--- src/rtl/timer_device_if.sv ---
// Bridge-side bus bundle for one timer_device: word address, write strobe,
// write/read data and the interrupt line.
interface timer_device_if;
  logic [31:2] Addr;
  logic        WE;
  logic [31:0] Din;
  logic [31:0] Dout;
  logic        IRQ;

  modport master (output Addr, WE, Din, input Dout, IRQ);
  modport slave  (input Addr, WE, Din, output Dout, IRQ);
endinterface

--- src/rtl/timer_device.sv ---
// 32-bit down-counting timer with one-shot / auto-reload modes and a maskable
// interrupt; CTRL, PRESET and COUNT are decoded on Addr[3:2].
module timer_device (
  input logic           clk,
  input logic           reset,
  timer_device_if.slave bus
);

  typedef enum logic [1:0] {IDLE, LOAD, CNT, INT} state_e;

  state_e      state_q, state_d;
  logic [3:0]  ctrl_q, ctrl_d;
  logic [31:0] preset_q, preset_d;
  logic [31:0] count_q, count_d;
  logic        irq_flag_q, irq_flag_d;

  logic        wr_ctrl, wr_preset;
  logic        enable, auto_reload, im;
  logic        unused_addr;

  assign unused_addr = ^bus.Addr[31:4];
  assign wr_ctrl     = bus.WE && (bus.Addr[3:2] == 2'b00);
  assign wr_preset   = bus.WE && (bus.Addr[3:2] == 2'b01);
  assign enable      = ctrl_q[0];
  assign auto_reload = (ctrl_q[2:1] == 2'b01);
  assign im          = ctrl_q[3];

  always_ff @(posedge clk) begin
    if (reset) begin
      state_q    <= IDLE;
      ctrl_q     <= 4'd0;
      preset_q   <= 32'd0;
      count_q    <= 32'd0;
      irq_flag_q <= 1'b0;
    end else begin
      state_q    <= state_d;
      ctrl_q     <= ctrl_d;
      preset_q   <= preset_d;
      count_q    <= count_d;
      irq_flag_q <= irq_flag_d;
    end
  end

  always_comb begin
    state_d    = state_q;
    ctrl_d     = ctrl_q;
    preset_d   = preset_q;
    count_d    = count_q;
    irq_flag_d = irq_flag_q;

    case (state_q)
      IDLE: begin
        if (enable) state_d = LOAD;
      end
      LOAD: begin
        count_d = preset_q;
        state_d = CNT;
      end
      CNT: begin
        if (!enable) begin
          state_d = IDLE;
        end else if (count_q > 32'd1) begin
          count_d = count_q - 32'd1;
        end else begin
          count_d    = 32'd0;
          irq_flag_d = 1'b1;
          state_d    = INT;
        end
      end
      INT: begin
        if (auto_reload) irq_flag_d = 1'b0;
        else             ctrl_d[0]  = 1'b0;
        state_d = IDLE;
      end
      default: state_d = IDLE;
    endcase

    // CPU writes land last so they override any FSM update in the same cycle
    if (wr_ctrl) begin
      ctrl_d     = bus.Din[3:0];
      irq_flag_d = 1'b0;
    end
    if (wr_preset) begin
      preset_d   = bus.Din;
      irq_flag_d = 1'b0;
    end
  end

  always_comb begin
    bus.Dout = 32'd0;
    case (bus.Addr[3:2])
      2'b00:   bus.Dout = {28'd0, ctrl_q};
      2'b01:   bus.Dout = preset_q;
      2'b10:   bus.Dout = count_q;
      default: bus.Dout = 32'd0;
    endcase
  end

  assign bus.IRQ = im & irq_flag_q;

endmodule

--- src/flat_wrapper.sv ---
// flat-port wrapper written by rule: the top's interface ports become plain ports
module timer_device_flat 
  (clk, reset, bus_Addr, bus_WE, bus_Din, bus_Dout, bus_IRQ);
  timer_device_if bus_i ();
  input logic clk;
  input logic reset;
  input wire logic [$bits(bus_i.Addr)-1:0] bus_Addr;
  input wire logic [$bits(bus_i.WE)-1:0] bus_WE;
  input wire logic [$bits(bus_i.Din)-1:0] bus_Din;
  output wire logic [$bits(bus_i.Dout)-1:0] bus_Dout;
  output wire logic [$bits(bus_i.IRQ)-1:0] bus_IRQ;
  assign bus_i.Addr = bus_Addr;
  assign bus_i.WE = bus_WE;
  assign bus_i.Din = bus_Din;
  assign bus_Dout = bus_i.Dout;
  assign bus_IRQ = bus_i.IRQ;
  timer_device u_core (.clk(clk), .reset(reset), .bus(bus_i));
endmodule
--- config.mk ---
export PLATFORM = ihp-sg13g2
export DESIGN_NAME = timer_device_flat
export DESIGN_NICKNAME = d
export VERILOG_FILES = /design/src/rtl/timer_device_if.sv /design/src/rtl/timer_device.sv /design/src/flat_wrapper.sv
export SDC_FILE = /design/constraint.sdc
export NUM_CORES = 1
export LEC_CHECK = 0
export BUFFER_PORTS_ARGS = -buffer_cell sg13g2_buf_2
export CAP_MARGIN = 20
export CORE_ASPECT_RATIO = 1.1
export CORE_MARGIN = 22
export CORE_UTILIZATION = 35
export DETAILED_ROUTE_END_ITERATION = 16
export GPL_TIMING_DRIVEN = 0
export SLEW_MARGIN = 10
export SYNTH_ARGS = -nofsm -noshare
export SYNTH_HDL_FRONTEND = slang
export SYNTH_SLANG_ARGS = --single-unit
--- constraint.sdc ---
create_clock -name clk -period 1.53 [get_ports clk]
set_input_delay 0.153 -clock clk [delete_from_list [all_inputs] [get_ports clk]]
set_output_delay 0.153 -clock clk [all_outputs]
set_load 0.1 [all_outputs]
Word level (Yosys, flattened, before mapping)
Cells that the tools add are included.
W data, S select, Z words.
- mux-type cells: 15
- bitwise gates (word level): 1
- add/sub/neg operators: 1
- equal/unequal tests: 12
- reduce and logical (&&, ||, !) cells: 12
- $lt $le $gt $ge: 1
- operator list (cell ; count):
    $pmux W32 S3 ; 1
    $mux W32 ; 2
    $pmux W32 S2 ; 1
    $gt A32 B1 Y1 const B ; 1
    $sub A32 B1 Y32 const B ; 1
    $ne A2 B1 Y1 const B ; 4
    $pmux W2 S4 ; 1
    $eq A2 B1 Y1 const B ; 3
    $eq A2 B2 Y1 const B ; 3
    $mux W1 ; 6
    $mux W2 ; 3
    $reduce_and A2 Y1 ; 3
    $reduce_bool A2 Y1 ; 3
    $logic_not A2 Y1 ; 2
    $reduce_and A4 Y1 ; 1
    $ne A3 B3 Y1 const B ; 1
    $reduce_or A3 Y1 ; 1
    $logic_and A1 B1 Y1 ; 2
    $ne A2 B2 Y1 const B ; 1
    $pmux W1 S2 ; 1
    $and A1 B1 Y1 ; 1
- output and inout port bits: 33
- input port bits: 65
- flip-flop bits (word level): 71

Depth between registers and ports, before layout
Gate-level depths: netlist of run 1.
- depth in word-level cells: 4
- mapped depth: 9

Worst setup path before layout of run 1
Ideal clock, no wire load.
- path kind: register -> register
- start point: register u_core.count_q[0]
- end point: register u_core.count_q[28]
- buffers on the path: 2
- period minus slack after synthesis: 1467 ps
- library setup time: 119 ps
- arrival: 1348 ps
- cell stages (with the launch flop): 9
- required time: 1411 ps
- slack: 63 ps
- path through: dfrbpq_1 -> buf_4 -> nor4_2 -> and4_1 -> buf_8 -> nand4_1 -> nor2_2 -> mux2_1 -> a21o_1
- word-level cells in the longest chain between the ends: 4
- RTL lines (what ; line ; text):
    from (decl) ; timer_device.sv:14 ; logic [31:0] count_q, count_d;
    from (signal assigned) ; timer_device.sv:39 ; count_q <= count_d;
    $sub A32 B1 Y32 / $gt A32 B1 Y1 (equally long branches) ; timer_device.sv:63, timer_device.sv:62 ;
    $mux W32 (*) ; timer_device.sv:62 ; end else if (count_q > 32'd1) begin
    $mux W32 (*) ; timer_device.sv:60 ; if (!enable) begin
    $pmux W32 S2 (*) ; timer_device.sv:51 ; case (state_q)
Every way passes the cells marked *; elsewhere a longest branch is shown, timed or not. The select of a mux whose other input is x is not followed.
A chain may end at the register's enable or synchronous reset.

Worst setup path in the final report of run 1
- start point: register u_core.count_q[7]
- end point: register u_core.count_q[13]
The elaborated chain is that of the path after synthesis.

==> results.md, run 1 <==
| Metric | Value |
|:---|:---|
| Slew headroom | 87.7% |
| Maximum number of pins on one net before global-route repair | 17 |
| Total of warnings raised by yosys | 1 |
| Transition time at the pin with the least slew margin | 0.309 ns |
| Final Critical Period | 1.61 ns |
| Final WL | 22300 µm |
| Vertical extent of the die | 201 µm |
| Maximum clock insertion buffer count | 2 |
| Cell at the root of the clock tree | sg13g2_buf_8 |
| Overall die area | 37700 µm² |
| Biggest area consumer among synthesized cells | sg13g2_dfrbpq_1 |
| Cell row count | 41 |
| Area fraction of the dominant cell type after synthesis | 44.2% |
| Dominant cells by area after synthesis | sg13g2_dfrbpq_1 44%, sg13g2_a21oi_1 8.3%, sg13g2_nand2_1 7.7%, sg13g2_a22oi_1 6.3%, sg13g2_o21ai_1 3.8% |
| Sort of element at the end of the critical path | flip-flop |
| Initial core utilization | 35.6% |
| Peak fanout along the critical path | 6 |
| GRT Resource Usage Total | 7.96% |
| Via count of the first global-routing pass | 4712 |
| Endpoint with the worst hold slack | u_core.preset_q[10]$_SDFFE_PP0P_ |
| CP required | 1.69 ns |
| Peak per-stage delay on the critical path | 0.20 ns |
| VDD IR-drop max | 10.0 mV |
| Cell occurring most often along the worst timing path | sg13g2_buf_1 |
| Initial detailed-routing violation count | 333 |
| R2r startpoint | u_core.count_q[7]$_SDFFE_PP0P_ |
| RSZ-0062 raised after global routing | true |
| Overall power after layout | 0.00524 W |
| Tapcells | 0 |
| PwrDens | 487 nW/µm² |
| Port Buffers | 67 |
| Post-layout util | 48.7% |
| Wirelength per Cell | 28.1 µm |
| Final hold vios | 0 |
| Routed Antenna Nets | 0 |
| Sequence of cells on the critical path | buf_8, nor4_2, buf_1, nand4_1, buf_2, buf_1, nor3_1, a22oi_1, o21ai_1, nor2b_1 |
| Most frequently used flop master after synthesis | sg13g2_dfrbpq_1 |
| Hold_sp | bus_Din[10] |
| CTS Buf Count | 17 |
| Pins over their fanout limit | 1 |
| Mapped Avg Cell Area | 14.1 µm² |
| Worst Slack Setup Final | -0.0806 ns |
| Width of the die | 187 µm |
| Most common library cell in the layout ignoring fill and taps | sg13g2_buf_1 |
| Sequential fraction of the synthesis area | 44.2% |
| Antenna fix cells | 0 |
| Delay-heaviest family, CP | simple AND/OR/NAND/NOR gates |
| Highest attainable clock frequency | 621 MHz |
| Flip-flop and latch count after synthesis | 71 |
| Reg2reg path depth | 10 |
| Fraction of final layout cells sized beyond drive strength 1 | 18.5% |
| Highest-delay cell along the critical path | sg13g2_nor4_2 |
| Fin crit share | 105% |
| Post-Synthesis Cells | 558 |
| TritonCTS Sinks | 71 |
| Remaining global-route overflow | 0 |
| Number of antenna violations at the first check in global routing | 0 |
| Clock-pin slew of the registers on the worst-case setup and hold paths | 0.03 ns |
| Hold buffers post-CTS | 0 |
| First-pass GRT wire length | 32700 µm |
| Classification of the worst setup path | flip-flop to flip-flop |
| Number of cells on the worst hold path | 3 |
| Hold WC Path Type | input pin to flip-flop |
| Buffers & Inverters on Critical Path | 4 |
| Residual DRC | 0 |
| Outcome | finished, violations left |
| Total core area | 22100 µm² |
| CTS H-tree depth | 4 |
| Arr. time, crit path | 1.77 ns |
| Mapped cell area | 7880 µm² |
| Number of library cell types mapped by synthesis | 31 |
| Worst R2R Setup Slack | -0.08 ns |
| Destination of the worst register-to-register timing path | u_core.count_q[13]$_SDFFE_PP0P_ |
| Finish-stage setup viols | 4 |
| Detailed Place HPWL | 16800 µm |
| Layout overhead on the synthesized area | 36.6% |
| Number of detailed-route iterations in the first pass | 4 |
| Post-DR vias/cell | 6.10 |
| Most frequent cells in the layout | 92 x sg13g2_buf_1, 79 x sg13g2_nand2_1, 71 x sg13g2_a21oi_1, 71 x sg13g2_tiehi, 62 x sg13g2_dfrbpq_1 |
| Violations in the final reports | fanout limit, setup timing |
| Total leakage power | 767 nW |
| Via count | 4839 |
| Setup Skew | 0.00283 ns |
| Number of nets in the finished design | 851 |
| Final Max Tran Viols | 0 |
| Final weighted congestion in routability-driven placement | 0.520 |
| CP startpoint kind | flip-flop |
| TritonCTS clock tree | done |
| Later-pin clock latency in the skew report | 0.30 ns |
| Number of max-cap violations | 0 |
| Top-level I/O count | 98 |
==> cells in the mapped netlist (all sizes together) (5+ instances only) <==
library cell / instances
buf: 55
dfrbpq: 71
and2: 10
nor3: 31
o21ai: 33
nor4: 16
a21oi: 72
nand2b: 14
a21o: 5
inv: 35
nor2b: 18
nand3b: 5
nor2: 24
nand3: 7
and3: 7
nand2: 84
a221oi: 8
a22oi: 46
or2: 6
==> power breakdown <==
group / total [W] / internal (W) / switching [W]
registers: 0.00258 / 0.00256 / 0.0000206
logic: 0.000406 / 0.000161 / 0.000245
clock network: 0.00225 / 0.00158 / 0.000669
==> flip-flops by register name, indices dropped and copies added (netlist names) <==
signal,cells
u_core.ctrl_q,4
u_core.preset_q,32
u_core.irq_flag_q,1
u_core.state_q,2
u_core.count_q,32
==> routing by layer <==
| metal | vias up | share of wire (%) | track usage (%) | wire length (µm) |
|---|---|---|---|---|
| Metal1 | 2388 | - | - | - |
| Metal2 | 2135 | 48 | 20.0 | 10700 |
| Metal3 | 310 | 41 | 11.9 | 9250 |
| Metal4 | 6 | 10 | 0.874 | 2270 |
| Metal5 | - | 0.23 | 0 | 52 |
==> stage by stage <==
stage          cell area (µm²)  setup WS, ns  cells  hold WS, ns  setup TNS [ns]
2_1_floorplan             8380        0.0627    628        0.259               0
6_report                 10800       -0.0806    793       0.0270          -0.117
4_1_cts                  10500      0.000716    773      0.00897               0
3_3_place_gp              8990        -0.197    695        0.302           -4.00
3_5_place_dp              9270        -0.687    733        0.310          -18.68
5_1_grt                  10800        -0.123    793      0.00423          -0.710
==> worst max path at each step <==
stage / start / to / slack (ns) / cells after the start
floorplan: u_core.count_q[0]$_SDFFE_PP0P_ / u_core.count_q[28]$_SDFFE_PP0P_ / 0.06 / 8
global placement: u_core.state_q[0]$_SDFFE_PP0P_ / u_core.count_q[1]$_SDFFE_PP0P_ / -0.20 / 9
detailed placement: u_core.state_q[0]$_SDFFE_PP0P_ / u_core.count_q[0]$_SDFFE_PP0P_ / -0.69 / 13
CTS: u_core.count_q[7]$_SDFFE_PP0P_ / u_core.count_q[20]$_SDFFE_PP0P_ / 0.0007 / 12
global route: u_core.count_q[7]$_SDFFE_PP0P_ / u_core.count_q[20]$_SDFFE_PP0P_ / -0.12 / 10
finish: u_core.count_q[7]$_SDFFE_PP0P_ / u_core.count_q[13]$_SDFFE_PP0P_ / -0.08 / 10
==> repair_timing <==
item / 4_1_cts / 5_1_grt
endpoints found under the hold margin: 0 / 0
pin swaps: 14 / 22
endpoints found under the setup margin: 59 / 58
resized for setup: 54 / 40
setup buffers: 15 / 30
==> area by class of cell <==
| class | instances | area (µm²) |
|---|---|---|
| Buffer | 45 | 439 |
| Tie cell | 71 | 515 |
| Timing Repair Buffer | 149 | 1520 |
| Clock inverter | 9 | 49.0 |
| Clock buffer | 17 | 749 |
| Inverter | 35 | 191 |
| Multi-Input combinational cell | 396 | 3800 |
| Fill cell | 1351 | 11300 |
| Sequential cell | 71 | 3490 |
==> worst reg2reg max path, stage delays in order, from the launching register on <==
cell	delay [ns]
sg13g2_dfrbpq_2	0.19
sg13g2_buf_8	0.08
sg13g2_nor4_2	0.20
sg13g2_buf_1	0.13
sg13g2_nand4_1	0.11
sg13g2_buf_2	0.12
sg13g2_buf_1	0.08
sg13g2_nor3_1	0.19
sg13g2_a22oi_1	0.14
sg13g2_o21ai_1	0.10
sg13g2_nor2b_1	0.12
==> cells by family (layout without fill, tap and decap cells) <==
family                 Yosys count  after routing  synth area share, %
AND/OR/NAND/NOR                229            229                 25.6
multiplexers                     2              2                0.461
buffers and inverters           90            255                 8.73
AO/OA/AOI/OAI                  164            164                 20.7
XOR/XNOR                         1              1                0.184
other                            1             71               0.0922
flip-flops                      71             71                 44.2
(Power assumes the default switching activity.)
==> run 2, diff against run 1 <==
==> constraint.sdc (replaced) <==
create_clock -name clk -period 2 [get_ports clk]
set_input_delay 0.2 -clock clk [delete_from_list [all_inputs] [get_ports clk]]
set_output_delay 0.2 -clock clk [all_outputs]
set_load 0.1 [all_outputs]
==> results.md, run 2 (synthesis gave the netlist of run 1 again) <==
| Metric | Value |
|:---|:---|
| Outcome | finished, violations left |
| Violations in the final reports | fanout limit |
| Pins over their fanout limit | 1 |
| Placed cells | 733 |
| Peak per-stage delay on the critical path | 0.16 ns |
| Number of antenna violations at the first check in global routing | 0 |
| Cell row count | 41 |
| Share of total power in sequential cells | 49.8% |
| Via count of the first global-routing pass | 4662 |
| Initial core utilization | 35.6% |
| Sort of element at the end of the critical path | flip-flop |
| Cell occurring most often along the worst timing path | sg13g2_buf_1 |
| Transition time at the pin with the least slew margin | 0.337 ns |
| Wirelength per Cell | 27.9 µm |
| Overall power after layout | 0.00396 W |
| Clock-pin slew of the registers on the worst-case setup and hold paths | 0.03 ns |
| CTS H-tree depth | 4 |
| Final hold vios | 0 |
| Number of filler instances in the final layout | 1412 |
| Cell at the root of the clock tree | sg13g2_buf_8 |
| Total core area | 22100 µm² |
| Number of cells on the worst hold path | 3 |
| CP startpoint kind | flip-flop |
| Total leakage power | 786 nW |
| R2r startpoint | u_core.state_q[0]$_SDFFE_PP0P_ |
| TritonCTS clock tree | done |
| Share of total power in combinational logic | 6.7% |
| Delay-heaviest family, CP | buffers and inverters |
| Leading registers by flop count | u_core.count_q (32), u_core.preset_q (32), u_core.ctrl_q (4) |
| Antenna fix cells | 0 |
| Top-level I/O count | 98 |
| Highest-delay cell along the critical path | sg13g2_dfrbpq_1 |
| Endpoint with the worst hold slack | u_core.preset_q[30]$_SDFFE_PP0P_ |
| Classification of the worst setup path | flip-flop to flip-flop |
| Final Instance Count excl. Fillers | 762 |
| Width of the die | 187 µm |
| Peak fanout along the critical path | 8 |
| Finish-stage setup viols | 0 |
| Metal4 Wirelength | 1640 µm |
| Setup Skew | 0.00232 ns |
| Vertical extent of the die | 201 µm |
| Later-pin clock latency in the skew report | 0.29 ns |
| Destination of the worst register-to-register timing path | u_core.count_q[0]$_SDFFE_PP0P_ |
| Maximum clock insertion buffer count | 2 |
| NetSw | 0.000702 W |
| Initial detailed-routing violation count | 243 |
| Overall die area | 37700 µm² |
| Highest attainable clock frequency | 545 MHz |
| Final Critical Period | 1.83 ns |
| First-pass GRT wire length | 32200 µm |
| Routed Antenna Nets | 0 |
| Residual DRC | 0 |
| Final Max Tran Viols | 0 |
| Hold buffers post-CTS | 0 |
| Post-DR vias/cell | 6.06 |
| Number of logic stages on the critical path including buffering | 13 |
| Via count | 4614 |
| GRT Resource Usage Total | 7.83% |
| Reg2reg path depth | 13 |
| Detailed Place HPWL | 16800 µm |
| Sequence of cells on the critical path | buf_1, nor2b_1, buf_1, buf_2, a21oi_1, buf_1, buf_4, buf_1, buf_4, buf_2, buf_4, a221oi_1, nor3_1 |
| TritonCTS Sinks | 71 |
| Buffers & Inverters on Critical Path | 9 |
| Hold_sp | bus_Din[30] |
| Hold WC Path Type | input pin to flip-flop |
| VDD IR-drop max | 6.70 mV |
| Worst R2R Setup Slack | 0.17 ns |
| Most common library cell in the layout ignoring fill and taps | sg13g2_nand2_1 |
| Port Buffers | 67 |
| RSZ-0062 raised after global routing | false |
| Number of detailed-route iterations in the first pass | 4 |
| Clock Power Share | 43.5% |
| Number of nets in the finished design | 820 |
| Final WL | 21300 µm |
| Final design area excluding fillers | 10100 µm² |
| Routed wire length on Metal3 | 9020 µm |
| CTS Buf Count | 17 |
| Cell Int Power | 0.00326 W |
| Arr. time, crit path | 1.99 ns |
| Most frequent cells in the layout | 83 x sg13g2_nand2_1, 79 x sg13g2_buf_2, 73 x sg13g2_buf_1, 72 x sg13g2_a21oi_1 |
| Proportion of total power due to net switching | 17.7% |
| Fin crit share | 91.7% |
| Fraction of final layout cells sized beyond drive strength 1 | 15.1% |
| CP required | 2.16 ns |
| Maximum number of pins on one net before global-route repair | 17 |
| Slew headroom | 86.6% |
| Final weighted congestion in routability-driven placement | 0.520 |
| Number of max-cap violations | 0 |
| Dpl cell area | 9270 µm² |
| PwrDens | 390 nW/µm² |
| Remaining global-route overflow | 0 |
| Layout overhead on the synthesized area | 28.7% |
| Tapcells | 0 |
| Routed length on Metal2 | 10600 µm |
[run 2: cell type report]
| class | instances | area [µm²] | share of cell area, % |
|---|---|---|---|
| buffer | 55 | 497 | 4.90 |
| inverter | 35 | 191 | 1.88 |
| timing repair buffer | 108 | 936 | 9.23 |
| clock buffer | 17 | 749 | 7.39 |
| multi-input combinational | 396 | 3720 | 36.7 |
| clock inverter | 9 | 49.0 | 0.483 |
| sequential | 71 | 3480 | 34.3 |
| tie | 71 | 515 | 5.08 |
[run 2: how the worst max path moves through the flow]
| stage | from | to | slack (ns) |
|---|---|---|---|
| after floorplan | u_core.count_q[0]$_SDFFE_PP0P_ | u_core.count_q[28]$_SDFFE_PP0P_ | 0.53 |
| after global placement | u_core.state_q[0]$_SDFFE_PP0P_ | u_core.count_q[1]$_SDFFE_PP0P_ | 0.27 |
| after detailed placement | u_core.state_q[0]$_SDFFE_PP0P_ | u_core.count_q[0]$_SDFFE_PP0P_ | -0.22 |
| after CTS | u_core.count_q[7]$_SDFFE_PP0P_ | u_core.count_q[25]$_SDFFE_PP0P_ | 0.02 |
| after global routing | u_core.state_q[0]$_SDFFE_PP0P_ | u_core.count_q[1]$_SDFFE_PP0P_ | 0.02 |
| final | u_core.state_q[0]$_SDFFE_PP0P_ | u_core.count_q[0]$_SDFFE_PP0P_ | 0.17 |
[run 2: worst register-to-register path: cells and delay by family (launching register included)]
| kind | cells | stage delay [ns] |
|---|---|---|
| AND/OR/NAND/NOR | 2 | 0.22 |
| flip-flops | 1 | 0.16 |
| AO/OA/AOI/OAI | 2 | 0.16 |
| buffers and inverters | 9 | 1.16 |
[run 2: metrics by stage]
| step | hold slack (ns) | util (%) | setup TNS [ns] | worst slack (ns) |
|---|---|---|---|---|
| final | 0.0747 | 45.9 | 0 | 0.166 |
| after global routing | 0.0512 | 45.9 | 0 | 0.0192 |
| after CTS | 0.0560 | 45.8 | 0 | 0.0221 |
| after detailed placement | 0.310 | 41.9 | -2.74 | -0.217 |
| after global placement | 0.302 | 40.7 | 0 | 0.273 |
| after floorplan | 0.276 | - | 0 | 0.533 |
[run 2: power by group through the flow]
stage          Sequential [W]  Combinational (W)  Clock (W)
3_3_place_gp          0.00199           0.000239          0
4_1_cts               0.00197           0.000262    0.00174
3_5_place_dp          0.00199           0.000259          0
6_report              0.00197           0.000267    0.00172
2_1_floorplan         0.00198           0.000167          0
5_1_grt               0.00197           0.000292    0.00181
[run 2: layer usage]
layer   global-route usage [%]  vias to the layer above  part of all wire (%)
Metal2                    19.6                     2055                    50
Metal3                    11.8                      224                    42
Metal5                       0                        -                  0.24
Metal1                       -                     2329                     -
Metal4                   0.862                        6                   7.7
[run 2: timing repair]
action | 4_1_cts | 5_1_grt
setup buffers | 3 | 0
gates cloned | 0 | 0
setup endpoints to repair | 21 | 20
pin swaps | 2 | 0
gates resized for setup | 5 | 8
==> run 3, diff against run 2 <==
--- a/config.mk
+++ b/config.mk
@@ -7,7 +7,6 @@
 export LEC_CHECK = 0
 export BUFFER_PORTS_ARGS = -buffer_cell sg13g2_buf_2
 export CAP_MARGIN = 20
-export CORE_ASPECT_RATIO = 1.1
 export CORE_MARGIN = 22
 export CORE_UTILIZATION = 35
 export DETAILED_ROUTE_END_ITERATION = 16
==> constraint.sdc (replaced) <==
create_clock -name clk -period 2 [get_ports clk]
set_input_delay 0 -clock clk [delete_from_list [all_inputs] [get_ports clk]]
set_output_delay 0 -clock clk [all_outputs]
set_load 0.1 [all_outputs]
==> results.md, run 3 (synthesis gave the netlist of run 1 again) <==
| Metric | Value |
|:---|:---|
| Number of max-cap violations | 0 |
| Share of total power in sequential cells | 49.3% |
| Pins over their fanout limit | 1 |
| Peak fanout along the critical path | 8 |
| Via count | 4714 |
| Cell Int Power | 0.00329 W |
| Vertical extent of the die | 194 µm |
| Later-pin clock latency in the skew report | 0.30 ns |
| Final Critical Period | 1.89 ns |
| Dpl cell area | 9270 µm² |
| Initial detailed-routing violation count | 264 |
| CTS H-tree depth | 4 |
| Post-DR vias/cell | 5.90 |
| Fin crit share | 94.7% |
| Number of cells on the worst hold path | 3 |
| Number of antenna violations at the first check in global routing | 0 |
| Number of detailed-route iterations in the first pass | 4 |
| Transition time at the pin with the least slew margin | 0.332 ns |
| Proportion of total power due to net switching | 17.7% |
| Sort of element at the end of the critical path | flip-flop |
| Most common library cell in the layout ignoring fill and taps | sg13g2_nand2_1 |
| Final weighted congestion in routability-driven placement | 0.502 |
| First-pass GRT wire length | 33100 µm |
| VDD IR-drop max | 15.4 mV |
| CP required | 2.17 ns |
| Total core area | 22100 µm² |
| Residual DRC | 0 |
| Total leakage power | 767 nW |
| Overall die area | 37600 µm² |
| Classification of the worst setup path | flip-flop to flip-flop |
| GRT Resource Usage Total | 7.92% |
| Remaining global-route overflow | 0 |
| Cell row count | 39 |
| PwrDens | 373 nW/µm² |
| Fraction of final layout cells sized beyond drive strength 1 | 14.5% |
| Clock Power Share | 43.0% |
| Via count of the first global-routing pass | 4791 |
| Final Instance Count excl. Fillers | 799 |
| Final WL | 22000 µm |
| NetSw | 0.000707 W |
| Tapcells | 0 |
| Maximum number of pins on one net before global-route repair | 17 |
| Routed Antenna Nets | 0 |
| Port Buffers | 67 |
| Post-layout util | 48.6% |
| Final Max Tran Viols | 0 |
| Maximum clock insertion buffer count | 2 |
| Number of nets in the finished design | 857 |
| Cell at the root of the clock tree | sg13g2_buf_8 |
| Layout overhead on the synthesized area | 36.1% |
| Share of total power in combinational logic | 7.8% |
| Hold WC Path Type | input pin to flip-flop |
| Clock-pin slew of the registers on the worst-case setup and hold paths | 0.03 ns |
| Arr. time, crit path | 2.07 ns |
| TritonCTS Sinks | 71 |
| Top-level I/O count | 98 |
| Final design area excluding fillers | 10700 µm² |
| Detailed Place HPWL | 17100 µm |
| Placed cells | 733 |
| Finish-stage setup viols | 0 |
| Violations in the final reports | fanout limit |
| Final hold vios | 0 |
| Outcome | finished, violations left |
| CTS Buf Count | 17 |
| Worst Slack Setup Final | 0.105 ns |
| Highest attainable clock frequency | 528 MHz |
| Leading registers by flop count | u_core.count_q (32), u_core.preset_q (32), u_core.ctrl_q (4) |
| Reg2reg path depth | 11 |
| Width of the die | 194 µm |
| TritonCTS clock tree | done |
| Slew headroom | 86.7% |
| Initial core utilization | 35.7% |
| Worst slack, placed | -0.189 ns |
| CP startpoint kind | flip-flop |
| Overall power after layout | 0.00400 W |
| Antenna fix cells | 0 |
| Most frequent cells in the layout | 82 x sg13g2_nand2_1, 79 x sg13g2_buf_2, 76 x sg13g2_buf_1, 72 x sg13g2_a21oi_1 |
| Setup Skew | 0.0128 ns |
| Wirelength per Cell | 27.6 µm |
## run 3: repair_timing
item / CTS / global route
hold buffers: 34 / 0
endpoints found under the hold margin: 39 / 0
gates resized for setup: 6 / 8
setup endpoints to repair: 21 / 19
setup buffers: 2 / 4
pin swaps: 1 / 2
## run 3: power groups by stage
| stage | combinational [W] | sequential [W] | clock (W) |
|---|---|---|---|
| floorplan | 0.000167 | 0.00198 | 0 |
| detailed placement | 0.000260 | 0.00199 | 0 |
| CTS | 0.000303 | 0.00197 | 0.00174 |
| finish | 0.000310 | 0.00197 | 0.00172 |
| global route | 0.000335 | 0.00197 | 0.00180 |
| global placement | 0.000239 | 0.00199 | 0 |
## run 3: path summary, 6_finish.rpt
kind,start,to,slack (ns)
worst min-delay path,bus_Addr[1],u_core.irq_flag_q$_SDFFE_PP0P_,0.04
worst max register to register,u_core.count_q[7]$_SDFFE_PP0P_,u_core.count_q[30]$_SDFFE_PP0P_,0.11
worst max-delay path,u_core.count_q[7]$_SDFFE_PP0P_,u_core.count_q[30]$_SDFFE_PP0P_,0.11
worst min register to register,u_core.preset_q[25]$_SDFFE_PP0P_,u_core.preset_q[25]$_SDFFE_PP0P_,0.31
## run 3: metal layers
layer	routed length [µm]	global-route usage, %
Metal2	10500	19.0
Metal5	90	0
Metal3	9720	12.7
Metal4	1720	0.811
## run 3: stage by stage
stage / TNS [ns] / hold slack (ns)
after floorplan: 0 / 0.106
after global placement: 0 / 0.172
after detailed placement: -2.18 / 0.179
after CTS: 0 / 0.00810
after global routing: -0.0413 / 0.00275
final: 0 / 0.0402
## run 3: cell type report
| class | count | area [µm²] |
|---|---|---|
| buffer | 55 | 497 |
| clock buffer | 17 | 749 |
| clock inverter | 9 | 49.0 |
| fill | 1347 | 11400 |
| inverter | 35 | 191 |
| multi-input combinational | 396 | 3730 |
| sequential | 71 | 3480 |
| tie | 71 | 515 |
| timing repair buffer | 145 | 1510 |
## run 3: worst max-delay path, stage by stage, from the launching register on
cell	delay [ns]
sg13g2_dfrbpq_1	0.17
sg13g2_buf_2	0.07
sg13g2_buf_1	0.15
sg13g2_nor4_2	0.25
sg13g2_buf_1	0.13
sg13g2_nand4_1	0.13
sg13g2_buf_2	0.13
sg13g2_buf_1	0.16
sg13g2_nor3_1	0.21
sg13g2_nand2_1	0.12
sg13g2_o21ai_1	0.12
sg13g2_a21o_1	0.13
